### src/rtl/program_counter_stack.sv
// Program counter with a hardware return-address stack.
// Commands per cycle, highest priority first: call, ret, load, count.
// Optional macro PC_STACK_GUARD_EN: when defined, a call on a full stack or a
// ret on an empty stack is blocked and raises a sticky o_err. When undefined,
// such a call still jumps but drops its return address, such a ret sends the
// PC to 0, and o_err is tied low.
module program_counter_stack #(
    parameter int WIDTH   = 4,
    parameter int DEPTH   = 4,
    parameter int MODULUS = 2**WIDTH
) (
    input  logic             i_clk,
    input  logic             i_rst_n,
    input  logic             i_load,
    input  logic             i_count,
    input  logic             i_call,
    input  logic             i_ret,
    input  logic             i_enable,
    input  logic [WIDTH-1:0] i_bus,
    output logic [WIDTH-1:0] o_bus,
    output logic [WIDTH-1:0] o_pc,
    output logic             o_tc,
    output logic             o_empty,
    output logic             o_full,
    output logic             o_err
);

    localparam int SPW  = $clog2(DEPTH + 1);
    localparam int IDXW = (DEPTH > 1) ? $clog2(DEPTH) : 1;
    localparam logic [WIDTH-1:0] TOP    = WIDTH'(MODULUS - 1);
    localparam logic [SPW-1:0]   SP_MAX = SPW'(DEPTH);

    logic [WIDTH-1:0] pc_q, pc_d;
    logic [SPW-1:0]   sp_q, sp_d;
    logic [WIDTH-1:0] stack_q [DEPTH];
    logic [WIDTH-1:0] succ;
    logic [IDXW-1:0]  wr_idx, top_idx;
    logic             push;
    logic             empty, full;

    assign empty   = (sp_q == '0);
    assign full    = (sp_q == SP_MAX);
    assign wr_idx  = IDXW'(sp_q);
    assign top_idx = IDXW'(sp_q - 1'b1);

    // Loaded values may sit above the wrap point, so compare with >= rather than ==.
    assign succ = (pc_q >= TOP) ? '0 : pc_q + 1'b1;

    assign o_pc    = pc_q;
    assign o_bus   = i_enable ? pc_q : '0;
    assign o_tc    = i_count & (pc_q == TOP);
    assign o_empty = empty;
    assign o_full  = full;

    // Next-state selection: one command per cycle, call wins over everything.
    always_comb begin
        pc_d = pc_q;
        sp_d = sp_q;
        push = 1'b0;
        if (i_call) begin
            if (!full) begin
                push = 1'b1;
                sp_d = sp_q + 1'b1;
                pc_d = i_bus;
            end else begin
`ifndef PC_STACK_GUARD_EN
                // Jump anyway; the return address is lost.
                pc_d = i_bus;
`endif
            end
        end else if (i_ret) begin
            if (!empty) begin
                pc_d = stack_q[top_idx];
                sp_d = sp_q - 1'b1;
            end else begin
`ifndef PC_STACK_GUARD_EN
                pc_d = '0;
`endif
            end
        end else if (i_load) begin
            pc_d = i_bus;
        end else if (i_count) begin
            pc_d = succ;
        end
    end

    // PC and stack pointer registers.
    always_ff @(posedge i_clk or negedge i_rst_n) begin
        if (!i_rst_n) begin
            pc_q <= '0;
            sp_q <= '0;
        end else begin
            pc_q <= pc_d;
            sp_q <= sp_d;
        end
    end

    // Stack storage needs no reset: entries above the pointer are never read.
    always_ff @(posedge i_clk) begin
        if (push) stack_q[wr_idx] <= succ;
    end

`ifdef PC_STACK_GUARD_EN
    logic err_q;
    logic fault;

    assign fault = (i_call & full) | (~i_call & i_ret & empty);
    assign o_err = err_q;

    // Sticky fault flag, cleared only by reset.
    always_ff @(posedge i_clk or negedge i_rst_n) begin
        if (!i_rst_n) err_q <= 1'b0;
        else if (fault) err_q <= 1'b1;
    end
`else
    assign o_err = 1'b0;
`endif

endmodule

### config.mk
export PLATFORM = asap7
export DESIGN_NAME = program_counter_stack
export DESIGN_NICKNAME = d
export VERILOG_FILES = /design/src/rtl/program_counter_stack.sv
export SDC_FILE = /design/constraint.sdc
export NUM_CORES = 1
export LEC_CHECK = 0
export BUFFER_PORTS_ARGS = -buffer_cell BUFx2_ASAP7_75t_R
export CAP_MARGIN = 20
export CORE_MARGIN = 1
export CORE_UTILIZATION = 57
export CORNER = BC
export CTS_CLUSTER_DIAMETER = 30
export DETAILED_ROUTE_END_ITERATION = 7
export GPL_TIMING_DRIVEN = 0
export HOLD_SLACK_MARGIN = 8.0
export PLACE_DENSITY = 0.83
export SYNTH_ARGS = -nofsm -noshare
export SYNTH_HDL_FRONTEND = slang
export SYNTH_SLANG_ARGS = --single-unit
### constraint.sdc
# times in ps, capacitances in fF
create_clock -name i_clk -period 190 [get_ports i_clk]
set_input_delay 9.5 -clock i_clk [delete_from_list [all_inputs] [get_ports i_clk]]
set_output_delay 9.5 -clock i_clk [all_outputs]
set_load 2 [all_outputs]
-- Yosys cells after proc, flatten, opt, wreduce, memory -nomap -nowiden
Memory sizes are Yosys's and may differ from the RTL's.
Cells that the tools add are included.
- bits of input ports: 11
- RAM bits: 16
- memories: 1
- flip-flop bits (word level): 7
- word-level logic and storage cells: 31
- output and inout bits: 12
- reductions and logical operators: 4
- multiplexer cells: 15
- order comparisons: 1
- add/sub/neg operators: 3
- bitwise operators: 1
- equality and inequality tests: 4
- memory list (memory ; depth ; width ; read ports ; clocked after Yosys merged registers in ; write ports ; line ; source):
    stack_q ; 4 ; 4 ; 1 ; 0 ; 1 ; 35 ; logic [WIDTH-1:0] stack_q [DEPTH];
- operator list (kind ; count):
    two-way mux 4 bit ; 7
    two-way mux 3 bit ; 4
    adder 4 x 1 -> 4 bit (second input constant) ; 1
    == test 4 bit (second input constant) ; 1
    greater-or-equal comparator 4 bit (second input constant) ; 1
    two-way mux 1 bit ; 4
    inequality test 2 bit (second input constant) ; 2
    nonzero test 4 bit ; 1
    adder 3 x 1 -> 3 bit (second input constant) ; 1
    == test 3 bit (second input constant) ; 1
    logical NOT 3 bit ; 1
    AND reduction 3 bit ; 1
    subtractor 3 x 1 -> 3 bit (second input constant) ; 1
    nonzero test 2 bit ; 1
    AND 1 bit ; 1

-- Depth between registers and ports, before layout
Gate-level depths: netlist (run 1).
- depth after elaboration: 6
- depth in mapped cells: 6
- depth with buffers taken out: 5

-- Least setup slack after synthesis (run 1)
No wires, ideal clock.
- path kind: reg2reg
- start: reg sp_q[1]
- end: mem stack_q[3][3]
- slack: 30.4 ps
- cell stages (with the launch flop): 7
- library setup time: 15.1 ps
- arrival time: 144.6 ps
- buffers on the path: 3
- path through: DFFASRHQNx1 > BUFx3 > BUFx3 > OR3x1 > BUFx2 > NAND2x1 > OA21x2
- word-level cells in the longest chain between the ends: 5
- ends and longest elaborated chain (element ; line ; source):
    from (decl) ; 34 ; logic [SPW-1:0] sp_q, sp_d;
    from (signal assigned) ; 94 ; sp_q <= sp_d;
    == test 3 bit ; 42 ; assign full = (sp_q == SP_MAX);
    two-way mux 1 bit ; 61 ; if (!full) begin
    two-way mux 1 bit ; 60 ; if (i_call) begin
    two-way mux 1 bit ; 100 ; if (push) stack_q[wr_idx] <= succ;
    two-way mux 1 bit (not written as such) ; 100 ;
    to (decl) ; 35 ;
Several ways; a longest one is shown, not always the timed one.

-- Worst setup path in the final report (run 1)
- start: reg sp_q[0]
- end: reg pc_q[0], in the netlist o_pc[0]
- word-level cells in the longest chain between the ends: 5
- elaborated cells between the ends (all ways): 6
- those cells by class: 1 x add/sub; 3 x mux; 1 x reduce/logical; 1 x memory
- ends and longest elaborated chain (element ; line ; source):
    subtractor 3 x 1 -> 3 bit ; -- ;
    memory read (4 x 4 bit) ; -- ;
    two-way mux 4 bit * ; 72 ; if (!empty) begin
    two-way mux 4 bit * ; 71 ; end else if (i_ret) begin
    two-way mux 4 bit * ; 60 ;
    to (signal assigned) ; 93 ; pc_q <= pc_d;
    to (decl) ; 33 ; logic [WIDTH-1:0] pc_q, pc_d;
Mark *: on every way between the ends. The rest lies on a longest branch, timed or not.
A chain may end at the register's enable or synchronous reset.

==> results of run 1 <==
[cells in the mapped netlist (4+ instances only)]
master,instances,area share (%)
INVx1,21,4.5
NAND2x1,21,9.1
DFFHQNx1,16,23
OA21x2,15,7.6
AO21x1,11,4.7
OA211x2,11,6.3
OR3x1,9,3.9
AND2x2,8,3.5
BUFx2,7,2.5
DFFASRHQNx1,7,13
NOR2x1,5,2.2
BUFx3,4,1.7
[worst max-delay path: stages (launching register included)]
cell	delay, ps
DFFASRHQNx1	48
BUFx3	23
NAND3x1	21
AND3x1	28
OA21x2	19
OA31x2	20
BUFx2	12
[per-stage QoR]
step | utilization (%) | worst slack [ps] | cells | power, W
after floorplan | - | 30.4 | 171 | 0.000884
after global placement | 69.3 | 24.1 | 232 | 0.000954
after detailed placement | 69.3 | 23.1 | 232 | 0.000961
after CTS | 73.7 | 6.36 | 247 | 0.00112
after global routing | 73.7 | 2.96 | 247 | 0.00115
final | 73.7 | 6.37 | 247 | 0.00112
[flip-flops by register name (all words and copies together) (netlist names)]
register	cells
stack_q	16
o_pc	4
sp_q	3
[power by group through the flow]
stage | sequential [W] | combinational, W | clock [W]
6_report | 0.000395 | 0.000569 | 0.000152
5_1_grt | 0.000400 | 0.000594 | 0.000159
4_1_cts | 0.000395 | 0.000568 | 0.000154
3_5_place_dp | 0.000402 | 0.000559 | 0
3_3_place_gp | 0.000401 | 0.000554 | 0
2_1_floorplan | 0.000396 | 0.000489 | 0
[area by class of cell]
class / instances / share of cell area, %
tap: 42 / 4.98
clock buffer: 4 / 2.67
inverter: 22 / 4.03
buffer: 12 / 4.09
timing repair buffer: 30 / 8.89
multi-input combinational: 106 / 44.2
tie: 8 / 1.42
sequential: 23 / 29.7
[timing repair]
item,4_1_cts,5_1_grt
hold endpoints to repair,10,0
hold buffers,11,0
resized for setup,0,1
setup endpoints to repair,0,1
setup buffers,0,0
[worst max-delay path by stage]
stage / cells past startpoint / slack [ps] / end / from
3_3_place_gp: 6 / 24 / stack_q[3][2] / sp_q[1]
2_1_floorplan: 6 / 30 / stack_q[3][3] / sp_q[1]
3_5_place_dp: 6 / 23 / stack_q[3][2] / sp_q[1]
5_1_grt: 6 / 3 / o_pc[0] / sp_q[0]
6_report: 6 / 6 / o_pc[0] / sp_q[0]
4_1_cts: 4 / 6 / o_tc / o_pc[0]
[cell families (layout without fill, tap and decap cells)]
group	count (synthesis)	in the layout	synth area share (%)
buffers and inverters	34	68	9.78
other	2	8	0.432
AO/OA/AOI/OAI	47	47	25.5
flip-flops	23	23	36.1
AND/OR/NAND/NOR	54	54	24.2
XOR/XNOR	5	5	4.03
[per-layer routing]
layer	wire (um)	part of all wire [%]	vias up
M1	-	-	616
M2	150	38	829
M3	200	51	76
M4	32	8.2	7
M5	7	1.8	0
M6	0	0	0
M7	0	0	-
==> flow_summary_export.csv, run 1 <==
group,metric,value,unit
detailed_routing,vias,1528,
final_layout,final_common_cell,"BUFx2",
final_layout,multi_input_area,10.9,um2
floorplan,core.rowCount,21,
synthesis,ys_ff_latch,23,
clock_tree,insertion_delay,37,ps
final_layout,nets,217,
sta,rsz0062_at_grt,"no",
synthesis,async_flop_share,30.4,%
sta,finClkSkew,3.31,ps
worst_setup_path,r2r_cells,6,
synthesis,yosysSeqAreaShare,36.1,%
grt,use_m4,1.98,%
pwr,p_per_area,45400,nW/um2
worst_hold_path,min_from,"i_bus[0]",
worst_setup_path,cp.required,216,ps
clock_tree,cts.clk_slew.worst_paths,31,ps
worst_setup_path,r2r-end,"o_pc[0]",
final_layout,drive_gt1_share,44.9,%
detailed_routing,wl,391,um
sta,finalHoldViolations,0,
status,status,"complete, no violations",
clock_tree,cts_tree,"built",
clock_tree,cts_buffer_depth,2,
worst_hold_path,holdPathEnd,"o_pc[0]",
sta,fin_crit_sh,96.6,%
worst_setup_path,reg2reg_slack,6,ps
grt,grt_start_max_net_pins,15,
synthesis,synthCells,165,
pwr,p_leak,14.1,nW
worst_setup_path,endpoint_kind,"flip-flop",
pwr,p_clk_share,13.7,%
sta,hold_ws,9.96,ps
grt,grt_pass1_wl,662,um
floorplan,pin_count,23,
grt,use_m2,18.1,%
sta,tightest_slew,57.7,ps
worst_setup_path,r2r-start,"sp_q[0]",
floorplan,start_util,60.7,%
clock_tree,root_buffer,"BUFx2",
worst_hold_path,holdPathStages,4,
floorplan,coreArea,33.4,um2
floorplan,dieArea,63.4,um2
detailed_routing,ant_nets,0,
worst_hold_path,hold_class,"in2reg",
clock_tree,htreeDepth,1,
grt,grt_pass1_vias,1498,
floorplan,die_h,7.96,um
worst_setup_path,crit_type,"reg2reg",
placed_design,port_buffers,19,
job,max-cap-violations,0,
detailed_routing,wl_per_cell,1.58,um
sta,slew-limit-headroom,82.0,%
detailed_routing,viasPerCell,6.19,
pwr,p_int,0.000724,W
final_layout,syn_to_final_growth,21.4,%
sta,drv_slew,0,
placed_design,place_congestion,0.494,
detailed_routing,firstDrtPassIters,2,
synthesis,yosysWarnings,1,
pwr,power_switching,0.000393,W
final_layout,num_antenna_cells,0,
pwr,vdd_ir_drop_max,26.7,mV
synthesis,yosys_most_used_dff,"DFFHQNx1",
detailed_routing,drt-initial-drc-count,14,
final_layout,fillers,184,
placed_design,place_area,23.1,um2
placed_design,dp_hpwl,291,um
grt,track_usage,8.29,%
detailed_routing,drc,0,
pwr,combPwrFrac,50.9,%
pwr,pwr-share-seq,35.4,%
floorplan,die_w,7.96,um
clock_tree,numCtsBuffers,3,
grt,gr-max-usage-layer,"M3",
sta,setup_viol,0,
sta,tns,0,ps
synthesis,synth_area,20.3,um2
sta,min_period,184,ps
grt,m3_usage,18.3,%
synthesis,synth.avg_cell_area,0.123,um2
worst_setup_path,crit_path_start_kind,"flip-flop",
worst_setup_path,crit_fanout,10,
final_layout,layout_common_cells,"BUFx2 (40), NAND2x1 (21), INVx1 (20)",
synthesis,ys_types,32,
pwr,netSwitchingFraction,35.2,%
clock_tree,cts_sinks,23,
final_layout,ff_latch_area,7.32,um2
sta,max_freq,5450,MHz
grt,grt_overflow,0,
final_layout,fin_area,24.6,um2
worst_setup_path,critPathArrivalTime,209,ps
No activity file was read; power rests on OpenSTA's default activity.
==> run 2: changes to the inputs <==
CELL_PAD_IN_SITES_DETAIL_PLACEMENT = 0   (was not set)
CELL_PAD_IN_SITES_GLOBAL_PLACEMENT = 1   (was not set)
CORE_UTILIZATION = 44   (was 57)
PLACE_DENSITY = 0.82   (was 0.83)
==> run 2 against run 1 <==
  * Register-to-register slack barely moved
  * Non-clock buffer count rose by 1
  * First-iteration DRC count rose by 110%
  * Core utilization fell by 17 points
  * Total power rose by 0.13%
  * Clock power barely moved
  * Global-route usage fell by 1.7 points
  * Final area rose by 1.0%
  * Via count barely moved
  * Critical path depth did not move
  * Sequential share of layout area fell by 0.30 points
  * Critical endpoint unchanged
==> flow_summary_export.csv, run 2 (synthesis gave the netlist of run 1 again) <==
group,metric,value,unit
status,status,"complete, no violations",
grt,use_m4,1.77,%
worst_setup_path,r2r-end,"o_pc[0]",
worst_setup_path,crit_path_start_kind,"flip-flop",
sta,min_period,184,ps
worst_setup_path,path_cells,"BUFx3 > NAND3x1 > AND3x1 > OA21x2 > OA31x2 > BUFx2",
detailed_routing,viasPerCell,6.02,
final_layout,syn_to_final_growth,22.7,%
clock_tree,htreeDepth,1,
floorplan,die_h,8.79,um
worst_setup_path,r2r_cells,6,
worst_setup_path,reg2reg_slack,6,ps
floorplan,start_util,46.3,%
pwr,p_int,0.000724,W
placed_design,port_buffers,19,
final_layout,ff_latch_area,7.32,um2
pwr,pwr-share-seq,35.2,%
detailed_routing,wl,398,um
clock_tree,numCtsBuffers,3,
worst_setup_path,cp_slowest_stage_delay,48,ps
placed_design,place_congestion,0.527,
grt,track_usage,6.59,%
grt,grt_pass1_vias,1407,
final_layout,drive_gt1_share,45.1,%
sta,tns,0,ps
final_layout,nets,218,
pwr,netSwitchingFraction,35.2,%
sta,finalHoldViolations,0,
worst_setup_path,critPathArrivalTime,210,ps
final_layout,largest-register,"stack_q",
grt,gr-max-usage-layer,"M2",
grt,grt_overflow,0,
worst_setup_path,r2r-start,"sp_q[0]",
final_layout,final_common_cell,"BUFx2",
clock_tree,root_buffer,"BUFx2",
clock_tree,cts.clk_slew.worst_paths,31,ps
final_layout,layout_common_cells,"BUFx2 (41), NAND2x1 (21), INVx1 (20)",
detailed_routing,drc,0,
sta,rsz0062_at_grt,"no",
sta,fin_crit_sh,97.1,%
pwr,vdd_ir_drop_max,7.11,mV
worst_hold_path,hold_class,"in2reg",
pwr,p_leak,14.1,nW
sta,hold_ws,10.7,ps
sta,drv_slew,0,
placed_design,placed_cells,238,
final_layout,largest_reg_flops,16,
pwr,p_per_area,45000,nW/um2
final_layout,final_cells,254,
worst_setup_path,crit_type,"reg2reg",
pwr,combPwrFrac,51.1,%
grt,grt_pass1_wl,652,um
pwr,power_switching,0.000394,W
clock_tree,insertion_delay,37,ps
sta,slew-limit-headroom,82.2,%
clock_tree,cts_tree,"built",
grt,m3_usage,13.0,%
sta,worst_slack,5.50,ps
detailed_routing,ant_nets,0,
floorplan,core.rowCount,24,
worst_setup_path,cp_slowest_cell,"DFFASRHQNx1",
worst_setup_path,endpoint_kind,"flip-flop",
floorplan,coreArea,43.7,um2
sta,tightest_slew,56.9,ps
clock_tree,cts_sinks,23,
clock_tree,cts_setup_buffers,0,
detailed_routing,wl_per_cell,1.57,um
job,max-cap-violations,0,
final_layout,final_core_util,56.8,%
final_layout,num_antenna_cells,0,
clock_tree,cts_buffer_depth,2,
pwr,p_clk_share,13.7,%
floorplan,pin_count,23,
detailed_routing,vias,1529,
floorplan,die_w,8.79,um
worst_setup_path,cp.required,215,ps
grt,use_m2,14.9,%
worst_setup_path,crit_end,"o_pc[0]",
placed_design,dp_hpwl,298,um
final_layout,fillers,240,
sta,setup_viol,0,
placed_design,dp_slack,22.5,ps
sta,max_freq,5420,MHz
final_layout,multi_input_area,10.9,um2
worst_setup_path,crit_fanout,10,
detailed_routing,firstDrtPassIters,4,
floorplan,dieArea,77.2,um2
detailed_routing,drt-initial-drc-count,29,
grt,grt_start_max_net_pins,15,
worst_setup_path,startpoint,"sp_q[0]",
sta,finClkSkew,2.86,ps
[run 2: cell type report]
cell class | instances | area share (%)
Inverter | 22 | 3.99
Buffer | 12 | 4.05
Tie cell | 8 | 1.41
Sequential cell | 23 | 29.4
Clock buffer | 4 | 2.64
Timing Repair Buffer | 31 | 9.09
Tap cell | 48 | 5.63
Multi-Input combinational cell | 106 | 43.8
[run 2: timing repair]
action	4_1_cts	5_1_grt
setup endpoints to repair	0	1
hold endpoints to repair	10	1
resized for setup	0	1
hold buffers	11	1
[run 2: worst max-delay path, delay by kind of cell, from the launching register on]
| kind | cells | cell delay (ps) |
|---|---|---|
| flops | 1 | 48 |
| buf+inv | 2 | 36 |
| compound gates | 2 | 40 |
| simple gates | 2 | 48 |
[run 2: per-layer routing]
metal	vias up	routed length, um	part of all wire, %
M1	620	-	-
M2	818	164	41
M3	81	185	46
M4	10	37	9.3
M5	0	11	2.8
M6	0	0	0
M7	-	0	0
[run 2: power by group through the flow]
stage	Sequential, W	Combinational [W]	Clock [W]
2_1_floorplan	0.000396	0.000489	0
3_3_place_gp	0.000401	0.000558	0
3_5_place_dp	0.000401	0.000562	0
4_1_cts	0.000395	0.000571	0.000155
5_1_grt	0.000400	0.000598	0.000160
6_report	0.000394	0.000571	0.000153
[run 2: metrics by stage]
stage | instance area [um2] | total power, W
floorplan | 20.5 | 0.000884
global placement | 23.3 | 0.000959
detailed placement | 23.3 | 0.000963
CTS | 24.8 | 0.00112
global route | 24.9 | 0.00116
finish | 24.9 | 0.00112
[run 2: worst min-delay path by stage]
stage,from,endpoint,slack (ps),depth (start not counted)
after floorplan,i_rst_n,o_pc[0],-7,0
after global placement,i_rst_n,o_pc[0],15,1
after detailed placement,i_rst_n,o_pc[0],14,1
after CTS,i_rst_n,o_pc[0],8,5
after global routing,i_bus[0],o_pc[0],8,4
final,i_bus[0],o_pc[0],11,4
==> run 3: changes to the inputs <==
CORE_UTILIZATION = 46   (was 44)
CTS_BUF_LIST = BUFx8_ASAP7_75t_R   (was not set)
GPL_TIMING_DRIVEN = not set   (was 0)
PLACE_DENSITY = 0.85   (was 0.82)
==> run 3 against run 2 <==
  * Clock power down 14%
  * Die area fell by 3.4%
  * Register-to-register slack hardly changed
  * Largest cell class unchanged
  * Critical path depth did not move
  * Combinational power down 3%
  * Core utilization shrank 0.34 points
  * Highest routed layer unchanged
  * Clock skew decreased by 1.4 ps
  * Hold slack better by 3.3 ps
  * Global-route usage grew 0.16 points
==> flow_summary_export.csv, run 3 (synthesis gave the netlist of run 1 again) <==
group,metric,value,unit
status,status,"complete, no violations",
grt,grt_pass1_vias,1316,
grt,grt_start_max_net_pins,23,
clock_tree,root_buffer,"BUFx8",
sta,tns,0,ps
clock_tree,insertion_delay,34,ps
worst_setup_path,r2r-start,"sp_q[1]",
pwr,p_per_area,45300,nW/um2
sta,finalHoldViolations,0,
worst_setup_path,crit_fanout,4,
final_layout,layout_common_cells,"BUFx2 (29), INVx1 (21), NAND2x1 (21)",
worst_setup_path,crit_path_start_kind,"flip-flop",
sta,finClkSkew,1.41,ps
grt,grt_overflow,0,
clock_tree,htreeDepth,1,
final_layout,syn_to_final_growth,19.0,%
worst_setup_path,r2r-end,"o_pc[0]",
grt,m3_usage,13.9,%
floorplan,pin_count,23,
placed_design,port_buffers,21,
grt,gr-max-usage-layer,"M2",
final_layout,drive_gt1_share,42.1,%
sta,fin_crit_sh,97.5,%
clock_tree,cts.clk_slew.worst_paths,13,ps
worst_hold_path,holdPathEnd,"o_pc[2]",
final_layout,final_common_cell,"BUFx2",
detailed_routing,drt-initial-drc-count,33,
final_layout,largest-register,"stack_q",
floorplan,die_h,8.64,um
sta,slew-limit-headroom,81.8,%
worst_hold_path,holdPathStages,3,
detailed_routing,wl_per_cell,1.66,um
sta,setup_viol,0,
sta,max_freq,5400,MHz
sta,min_period,185,ps
detailed_routing,ant_nets,0,
worst_setup_path,reg2reg_slack,5,ps
floorplan,dieArea,74.6,um2
worst_setup_path,crit_type,"reg2reg",
placed_design,place_congestion,0.549,
detailed_routing,viasPerCell,6.11,
grt,use_m2,15.2,%
detailed_routing,firstDrtPassIters,3,
final_layout,largest_reg_flops,16,
final_layout,fin_area,24.1,um2
pwr,p_leak,13.5,nW
pwr,vdd_ir_drop_max,6.28,mV
worst_hold_path,hold_class,"in2reg",
grt,track_usage,6.75,%
worst_setup_path,r2r_cells,6,
grt,grt_pass1_wl,646,um
placed_design,dp_hpwl,299,um
clock_tree,cts_sinks,23,
clock_tree,cts_resized,0,
sta,drv_slew,0,
worst_hold_path,min_from,"i_bus[2]",
floorplan,core.rowCount,24,
grt,use_m4,1.80,%
final_layout,num_antenna_cells,0,
clock_tree,cts_tree,"built",
detailed_routing,wl,406,um
floorplan,coreArea,42.7,um2
sta,worst_slack,4.67,ps
detailed_routing,vias,1496,
final_layout,nets,209,
worst_setup_path,cp.required,212,ps
final_layout,final_core_util,56.5,%
worst_setup_path,critPathArrivalTime,207,ps
placed_design,dp_slack,22.3,ps
clock_tree,numCtsBuffers,3,
sta,rsz0062_at_grt,"no",
placed_design,place_area,22.9,um2
floorplan,start_util,47.5,%
clock_tree,cts_buffer_depth,2,
job,max-cap-violations,0,
sta,tightest_slew,58.3,ps
detailed_routing,drc,0,
floorplan,die_w,8.64,um
worst_setup_path,endpoint_kind,"flip-flop",
-- run 3: cell types whose count changed in the layout (fill, tap and decap cells not counted), sizes merged --
cell | before | now
BUF | 47 | 37
INV | 22 | 23
-- run 3: critical path, cell delays in order, from the launching register on --
cell and delay, ps:
DFFASRHQNx1 53, BUFx3 20, NAND3x1 18, AND3x1 28
OA21x2 19, OA31x2 21, BUFx2 13
-- run 3: per-layer routing --
| metal | routed length (um) | up-vias | share of wire, % |
|---|---|---|---|
| M1 | - | 601 | - |
| M2 | 158 | 807 | 39 |
| M3 | 206 | 80 | 51 |
| M4 | 36 | 8 | 8.9 |
| M5 | 6 | 0 | 1.5 |
| M6 | 0 | 0 | 0 |
| M7 | 0 | - | 0 |
-- run 3: through the flow --
| step | hold slack (ps) | cells | total power, W |
|---|---|---|---|
| detailed placement | 14.7 | 232 | 0.000946 |
| global route | 13.9 | 245 | 0.00113 |
| global placement | 14.7 | 232 | 0.000942 |
| CTS | 13.5 | 243 | 0.00108 |
| floorplan | -7.40 | 171 | 0.000884 |
| finish | 14.0 | 245 | 0.00109 |
-- run 3: what timing repair did --
| action | CTS | global route |
|---|---|---|
| setup buffers | 0 | 1 |
| hold buffers | 7 | 0 |
| hold endpoints to repair | 9 | 0 |
| setup endpoints to repair | 0 | 1 |
-- run 3: area by class of cell --
class                           count  area, um2
Tie cell                            8      0.350
Clock buffer                        3      0.525
Sequential cell                    23       7.32
Timing Repair Buffer               34       2.61
Tap cell                           48       1.40
Multi-Input combinational cell    106       10.9
Inverter                           22      0.977
Fill cell                         246       18.6
Clock inverter                      1     0.0583
-- run 3: how the worst max path moves through the flow --
stage | start | endpoint | slack (ps) | cells past startpoint
after global routing | sp_q[1] | o_pc[0] | 1 | 6
after floorplan | sp_q[1] | stack_q[3][3] | 30 | 6
final | sp_q[1] | o_pc[0] | 5 | 6
after CTS | sp_q[1] | o_full | 4 | 5
after global placement | o_pc[1] | o_pc[3] | 24 | 4
after detailed placement | sp_q[1] | sp_q[0] | 22 | 5
-- run 3: report_power, final --
group	internal, W	switching (W)
clock	0.0000735	0.0000589
combinational	0.000295	0.000259
sequential	0.000333	0.0000730
total	0.000702	0.000391
